==> src/rtl/timer_counter.sv <==
// Readout sub-sequencer: steps NRE_1/ADC_1/NOTHING/NRE_2/ADC_2/END while the main FSM is READOUT.
// Latency: registered, first sub-state one edge after READOUT is sampled; no backpressure, abort returns to INIT.
module timer_counter #(
   parameter int D_NRE     = 2,
   parameter int D_ADC     = 4,
   parameter int D_NOTHING = 1
) (
   input  logic       i_Clock,
   input  logic       i_Reset,
   input  logic [1:0] i_Main_FSM,
   output logic [2:0] o_RD_FSM,
   output logic [1:0] o_RD_timer
);

   typedef enum logic [2:0] {
      S_INIT    = 3'd0,
      S_NRE_1   = 3'd1,
      S_ADC_1   = 3'd2,
      S_NOTHING = 3'd3,
      S_NRE_2   = 3'd4,
      S_ADC_2   = 3'd5,
      S_END     = 3'd6
   } rd_state_t;

   localparam logic [1:0] MAIN_READOUT = 2'b10;
   localparam logic [1:0] NRE_LAST     = 2'(D_NRE - 1);
   localparam logic [1:0] ADC_LAST     = 2'(D_ADC - 1);
   localparam logic [1:0] NOTHING_LAST = 2'(D_NOTHING - 1);

   // The 2-bit timer only covers durations 1..4.
   if (D_NRE < 1 || D_NRE > 4) begin : g_bad_nre
      $error("timer_counter: D_NRE must be in 1..4");
   end
   if (D_ADC < 1 || D_ADC > 4) begin : g_bad_adc
      $error("timer_counter: D_ADC must be in 1..4");
   end
   if (D_NOTHING < 1 || D_NOTHING > 4) begin : g_bad_nothing
      $error("timer_counter: D_NOTHING must be in 1..4");
   end

   rd_state_t  state;
   rd_state_t  adv_state;
   logic [1:0] timer;
   logic [1:0] last_cnt;
   logic       readout;

   assign readout = (i_Main_FSM == MAIN_READOUT);

   always_comb begin
      last_cnt  = 2'd0;
      adv_state = S_INIT;
      case (state)
         S_NRE_1:   begin last_cnt = NRE_LAST;     adv_state = S_ADC_1;   end
         S_ADC_1:   begin last_cnt = ADC_LAST;     adv_state = S_NOTHING; end
         S_NOTHING: begin last_cnt = NOTHING_LAST; adv_state = S_NRE_2;   end
         S_NRE_2:   begin last_cnt = NRE_LAST;     adv_state = S_ADC_2;   end
         S_ADC_2:   begin last_cnt = ADC_LAST;     adv_state = S_END;     end
         default:   begin last_cnt = 2'd0;         adv_state = S_INIT;    end
      endcase
   end

   always_ff @(posedge i_Clock) begin
      if (i_Reset) begin
         state <= S_INIT;
         timer <= 2'd0;
      end else begin
         case (state)
            S_INIT: begin
               timer <= 2'd0;
               if (readout) state <= S_NRE_1;
            end
            S_END: begin
               timer <= 2'd0;
               if (!readout) state <= S_INIT;
            end
            default: begin
               // Leaving READOUT beats a timer expiry on the same edge.
               if (!readout) begin
                  state <= S_INIT;
                  timer <= 2'd0;
               end else if (timer == last_cnt) begin
                  state <= adv_state;
                  timer <= 2'd0;
               end else begin
                  timer <= timer + 2'd1;
               end
            end
         endcase
      end
   end

   assign o_RD_FSM   = state;
   assign o_RD_timer = timer;

endmodule

==> config.mk <==
export PLATFORM = ihp-sg13g2
export DESIGN_NAME = timer_counter
export DESIGN_NICKNAME = d
export VERILOG_FILES = /design/src/rtl/timer_counter.sv
export SDC_FILE = /design/constraint.sdc
export NUM_CORES = 1
export LEC_CHECK = 0
export ABC_AREA = 0
export BUFFER_PORTS_ARGS = -buffer_cell sg13g2_buf_2
export CAP_MARGIN = 30
export CORE_AREA = 20 20 83 86
export CTS_CLUSTER_DIAMETER = 60
export DETAILED_ROUTE_END_ITERATION = 8
export DIE_AREA = 0 0 103 106
export HOLD_SLACK_MARGIN = 0.02
export PLACE_DENSITY = 0.3
export SKIP_LAST_GASP = 1
export SLEW_MARGIN = 0
export SYNTH_ARGS = -nofsm -noshare
export SYNTH_HDL_FRONTEND = slang
export SYNTH_SLANG_ARGS = --single-unit
==> constraint.sdc <==
create_clock -name i_Clock -period 1.9 [get_ports i_Clock]
set_input_delay 0.19 -clock i_Clock [delete_from_list [all_inputs] [get_ports i_Clock]]
set_output_delay 0.19 -clock i_Clock [all_outputs]
set_load 0.03 [all_outputs]
After elaboration in Yosys (flattened, before gate mapping). Cells that the tools add are included.

Output and inout port bits: 5. Bits in registers: 5.

Bitwise gates (word level): 1. Multiplexer cells: 7. Equal/unequal tests: 11. Reductions and logical operators: 5. Add/sub/neg operators: 1.

Operator list (number): $pmux W3 S5 (1); $mux W3 (4); $eq A3 B3 Y1 const B (3); $eq A3 B2 Y1 const B (2); $pmux W3 S2 (1); $reduce_or A5 Y1 (1); $ne A2 B2 Y1 const B (2); $pmux W2 S2 (1); $reduce_or A2 Y1 (2); $eq A3 B1 Y1 const B (1); $logic_not A3 Y1 (1); $ne A3 B1 Y1 const B (1); $reduce_and A3 Y1 (1); $add A2 B1 Y2 const B (1); $eq A2 B2 Y1 (1); $eq A2 B2 Y1 const B (1); $not A1 Y1 (1).

Logic depth before layout (Yosys ltp). Gate-level depths: netlist (run 1).

Word-level depth: 7. Depth in mapped cells: 4.

Worst setup path before layout (run 1). Ideal clock, no wire load.

Kind: register to register. Start point: register timer[0], in the netlist o_RD_timer[0]. End point: register state[0], in the netlist o_RD_FSM[0]. Cell stages (with the launch flop): 5. Data arrival time: 0.742 ns. Slack: 1.036 ns. Buffers on the path: 0. Data required time: 1.778 ns. Library setup time: 0.122 ns. Cells stage by stage: dfrbpq_1 nor2b_2 a22oi_1 a221oi_1 nor2_1.

Longest elaborated chain between the ends: 3.

Ends and longest elaborated chain: start, declared (RTL line 43) `logic [1:0] timer;`; start signal, assigned (RTL line 85) `timer <= timer + 2'd1;`; $eq A2 B2 Y1 (RTL line 81) `end else if (timer == last_cnt) begin`; $ne A3 B1 Y1 (no source line); $reduce_and A3 Y1 (no source line); end signal, assigned (RTL line 82) `state <= adv_state;`; end, declared (RTL line 41) `rd_state_t state;`.

Every way passes these cells. A chain may end at the register's enable or synchronous reset.

Final worst setup path (run 1). Same ends and word-level chain as after synthesis.

==> impl_metrics.yaml, run 1 <==
critical_path:
  worstSetupPathType: "register to register"
  start_kind: "register"
  crit_fanout: 5
  critPathRequiredTime_ps: 1930
  cp-end-kind: "register"
  worstPathArrival_ps: 920
  reg2reg_slack_ps: 1000
sta:
  max_slew.worst_pin.slew_ps: 166
  tns_ps: 0
  fin_skew_ps: 10.3
  hold_violations: 0
  rsz0062_at_grt: "no"
  layout_worst_path_cycle_share_pct: 47.1
  fin_crit_ps: 895
  drv_fanout: 0
  slew_violations: 0
  setup_viol: 0
  relSlewSlack_pct: 93.4
  fmax_ghz: 1.12
global_route:
  grt_overflow: 0
  gr-usage-all-layers_pct: 1.81
  antenna_found_initial: 0
  grt_pass1_vias: 331
  grt_pass1_wl_um: 2040
  grt_max_degree: 9
cts:
  cts_root_buf: "buf_2"
  insertion_delay_ps: 150
  clkSinkCount: 5
  cts.htree.levels: 1
  ctsLongestPathBuffers: 2
  postCtsSetupBuffers: 0
  ctsResizeCount: 0
  cts_tree: "done"
  clkTransAtPathRegs_ps: 50
  cts_buffers: 3
  holdBufCountCts: 0
die:
  fp.dieH_um: 106
  design.die.area_um2: 10900
  taps: 0
  ioPinCount: 9
  fp-row-count: 16
  start_util_pct: 15.0
  die_w_um: 103
  core-area_um2: 3770
pwr:
  power_leakage_nw: 188
  ir_drop_mv: 0.933
  p_per_area_nw_per_um2: 304
detailed_routing:
  wire_per_inst_um: 21.6
  drcViolationCount: 0
  vias: 304
  ant_nets: 0
  drtIter0Drc: 13
  firstDrtPassIters: 2
  wl_um: 1250
  vias_per_cell: 5.24
cells_and_area:
  drive_above_1_share_pct: 24.1
  area_growth_pct: 26.2
  final_common_cell: "buf_2"
  final_cell_mix: "buf_2 (11), nor2_1 (8)"
  antennaDiodeCount: 0
  final_cells: 58
  finish.net_count: 63
place:
  hpwl_um: 994
  gp_congestion: 0.502
  dp_cells: 54
  portBuffers: 8
worst_hold_path:
  hold_path.class: "input pin to register"
job:
  max_cap_viol_count: 0
synthesis:
  synth.avg_cell_area_um2: 14.2
  syn_inst: 40
  ys_ff_latch: 5
  yosysSeqAreaShare_pct: 43.1
  synth_area_um2: 568
  ys_types: 17
  yosys_warnings: 1
run_status:
  outcome: "finished clean"
[flip-flops by register name, indices dropped and copies added (netlist names)]
signal and flops:
o_RD_FSM 3, o_RD_timer 2
[cells by family (layout without fill, tap and decap cells)]
logic type      after synthesis  count (layout)  synth area share, %
simple gates                 22              22                 35.1
other cells                   1               5                 1.28
compound gates                9               9                 16.0
flops                         5               5                 43.1
buf+inv                       2              16                 1.92
xor+xnor                      1               1                 2.56
[Yosys cell counts]
library cell	n	area, um2
a221oi_1	1	14.5
a22oi_1	2	21.7
nor2_1	8	58.1
or2_1	1	9.07
inv_1	2	10.9
nor4_1	1	10.9
tiehi	1	7.26
dfrbpq_1	5	245
nand2_1	1	7.26
o21ai_1	1	9.07
nor3_1	1	9.07
nor2b_2	2	25.4
nor2b_1	2	18.1
a21oi_1	5	45.4
nor3_2	1	16.3
xnor2_1	1	14.5
nand2b_1	5	45.4
[critical path: stages (launching register included)]
cell and delay [ps]:
dfrbpq_1 230, buf_1 140, nor2b_2 120, a22oi_1 60
a221oi_1 170, nor2_1 50
[routing by layer]
metal	track usage [%]	up-vias	share of wire, %	wire length, um
Metal1	-	170	-	-
Metal3	2.21	2	38	471
Metal5	0	-	0	0
Metal4	0	0	0.24	3
Metal2	5.56	132	62	775
[stage by stage]
stage	utilization, %	power, mW	cell area (um2)	setup slack [ps]	hold slack [ps]
after floorplan	-	0.152	597	1040	320
after global placement	18.1	0.156	684	1020	318
after detailed placement	18.1	0.156	684	1010	324
after CTS	19.0	0.219	717	989	274
after global routing	19.0	0.226	717	929	274
final	19.0	0.218	717	1000	262
[power by group]
part	total, mW	internal [mW]	switching (mW)
sequential	0.144	0.143	0.00106
clock	0.0640	0.0326	0.0311
combinational	0.00945	0.00417	0.00528
[area by class of cell]
| type | count | area [um2] |
|---|---|---|
| fill | 300 | 3060 |
| timing repair buffer | 10 | 87.1 |
| tie | 5 | 36.3 |
| sequential | 5 | 245 |
| inverter | 2 | 10.9 |
| clock inverter | 1 | 5.44 |
| multi-input combinational | 32 | 305 |
| clock buffer | 3 | 27.2 |
[path summary, 6_finish.rpt]
check	from	endpoint	cells after the start
max	o_RD_timer[0]	o_RD_FSM[0]	5
min	i_Main_FSM[1]	o_RD_timer[1]	3
max reg2reg	o_RD_timer[0]	o_RD_FSM[0]	5
min reg2reg	o_RD_timer[0]	o_RD_timer[0]	1
(Power assumes the default switching activity.)
==> run 2: changes to the inputs <==
- clock period: 1.9 -> 0.9 ns (I/O delays scaled with it)
==> run 2 against run 1 <==
  * Sequential share of layout area did not move
  * Die area is the same
  * Clock skew fell by 3.1 ps
  * Flip-flop and latch count unchanged
  * Combinational power rose by 110%
  * Critical path depth is 3 lower
  * Critical path type is now register to primary output
==> impl_metrics.yaml, run 2 (same netlist as run 1, synthesis figures left out) <==
global_route:
  gr-usage-all-layers_pct: 1.85
  grt_overflow: 0
  grt_pass1_vias: 324
  grt_pass1_wl_um: 2100
  antenna_found_initial: 0
  grt_max_degree: 9
sta:
  fin_skew_ps: 7.20
  relSlewSlack_pct: 93.6
  max_slew.worst_pin.slew_ps: 161
  tns_ps: 0
  layout_worst_path_cycle_share_pct: 87.0
  fmax_ghz: 1.28
  setup_viol: 0
  drv_fanout: 0
  worst_hold_slack_ps: 172
  slew_violations: 0
  fin_crit_ps: 783
  rsz0062_at_grt: "no"
  hold_violations: 0
critical_path:
  worstRegToRegCells: 4
  reg2reg_slack_ps: 120
  cp_slowest_cell: "dfrbpq_1"
  timing.rr.end: "o_RD_FSM[0]"
  worstPathCellList: "buf_1, buf_2"
  start_kind: "register"
  cp-end-kind: "primary output"
  crit_fanout: 5
  r2r_start: "o_RD_timer[0]"
  worstPathArrival_ps: 690
  critPathRequiredTime_ps: 810
  slowest_delay_ps: 240
  worstSetupPathType: "register to primary output"
cells_and_area:
  antennaDiodeCount: 0
  largest_reg_flops: 3
  final_common_cell: "buf_2"
  final_area_um2: 717
  multi_input_area_um2: 305
  fill_cells: 290
  area_growth_pct: 26.2
  post-route-util_pct: 19.0
  final_cell_mix: "buf_2 (11), nor2_1 (8)"
  regArea_um2: 245
  drive_above_1_share_pct: 24.1
  finish.net_count: 63
pwr:
  p_per_area_nw_per_um2: 637
  combPwrFrac_pct: 4.4
  pwr-share-clk_pct: 28.8
  netSwitchingPower_mw: 0.0760
  p_seq_share_pct: 66.8
  ir_drop_mv: 1.62
  swShare_pct: 16.7
  internal_power_mw: 0.380
  power_leakage_nw: 189
die:
  start_util_pct: 15.0
  die_w_um: 103
  taps: 0
  fp.dieH_um: 106
  core-area_um2: 3770
  design.die.area_um2: 10900
  ioPinCount: 9
  fp-row-count: 16
detailed_routing:
  wire_per_inst_um: 21.4
  vias_per_cell: 5.24
  wl_metal2_um: 783
  vias: 304
  drtIter0Drc: 13
  ant_nets: 0
  firstDrtPassIters: 2
  wl_um: 1240
  drcViolationCount: 0
  wl_metal4_um: 0
  wl_metal3_um: 460
worst_hold_path:
  min_from: "i_Main_FSM[1]"
  min_path_cells: 3
  hold_end: "o_RD_timer[1]"
  hold_path.class: "input pin to register"
cts:
  ctsLongestPathBuffers: 2
  postCtsSetupBuffers: 0
  cts_buffers: 3
  holdBufCountCts: 0
  cts_root_buf: "buf_2"
  clkSinkCount: 5
  insertion_delay_ps: 150
  cts.htree.levels: 1
  cts_tree: "done"
  ctsResizeCount: 0
  clkTransAtPathRegs_ps: 40
place:
  hpwl_um: 1030
  gp_congestion: 0.507
  placement.cell_area_um2: 684
  portBuffers: 8
job:
  max_cap_viol_count: 0
run_status:
  outcome: "finished clean"
## run 2: cell counts in the layout (fill, tap and decap cells not counted)
Identical to the previous run, type by type.
## run 2: power by group through the flow
| stage | logic [mW] | registers (mW) | clock network, mW |
|---|---|---|---|
| global route | 0.0226 | 0.304 | 0.150 |
| finish | 0.0201 | 0.305 | 0.131 |
| floorplan | 0.0101 | 0.310 | 0 |
| detailed placement | 0.0203 | 0.309 | 0 |
| global placement | 0.0206 | 0.309 | 0 |
| CTS | 0.0203 | 0.305 | 0.136 |
## run 2: how the worst max path moves through the flow
| stage | from | endpoint | slack (ps) |
|---|---|---|---|
| after detailed placement | o_RD_FSM[1] | o_RD_FSM[2] | 120 |
| final | o_RD_timer[0] | o_RD_timer[0] | 120 |
| after global placement | o_RD_FSM[1] | o_RD_FSM[2] | 110 |
| after global routing | o_RD_FSM[1] | o_RD_FSM[2] | 10 |
| after CTS | o_RD_timer[0] | o_RD_FSM[0] | 100 |
| after floorplan | o_RD_timer[0] | o_RD_FSM[0] | 40 |
## run 2: stage by stage
| step | worst slack, ps | std cells | total power, mW |
|---|---|---|---|
| 5_1_grt | 14.2 | 58 | 0.477 |
| 3_3_place_gp | 113 | 54 | 0.329 |
| 6_report | 117 | 58 | 0.456 |
| 2_1_floorplan | 36.0 | 44 | 0.320 |
| 3_5_place_dp | 116 | 54 | 0.329 |
| 4_1_cts | 101 | 58 | 0.461 |
## run 2: critical path, delay by kind of cell (launching register included)
kind	cells	cell delay, ps
DFF	1	240
buffers and inverters	2	310
## run 2: layer usage
layer / vias up / global-route usage, % / part of all wire (%)
Metal2: 135 / 5.66 / 63
Metal5: - / 0 / 0
Metal3: 0 / 2.27 / 37
Metal1: 169 / - / -
Metal4: 0 / 0 / 0
## run 2: final cells by class
cell class,instances,share of cell area [%]
Multi-Input combinational cell,32,42.5
Sequential cell,5,34.2
Timing Repair Buffer,10,12.2
Tie cell,5,5.06
Clock buffer,3,3.80
Inverter,2,1.52
Clock inverter,1,0.759
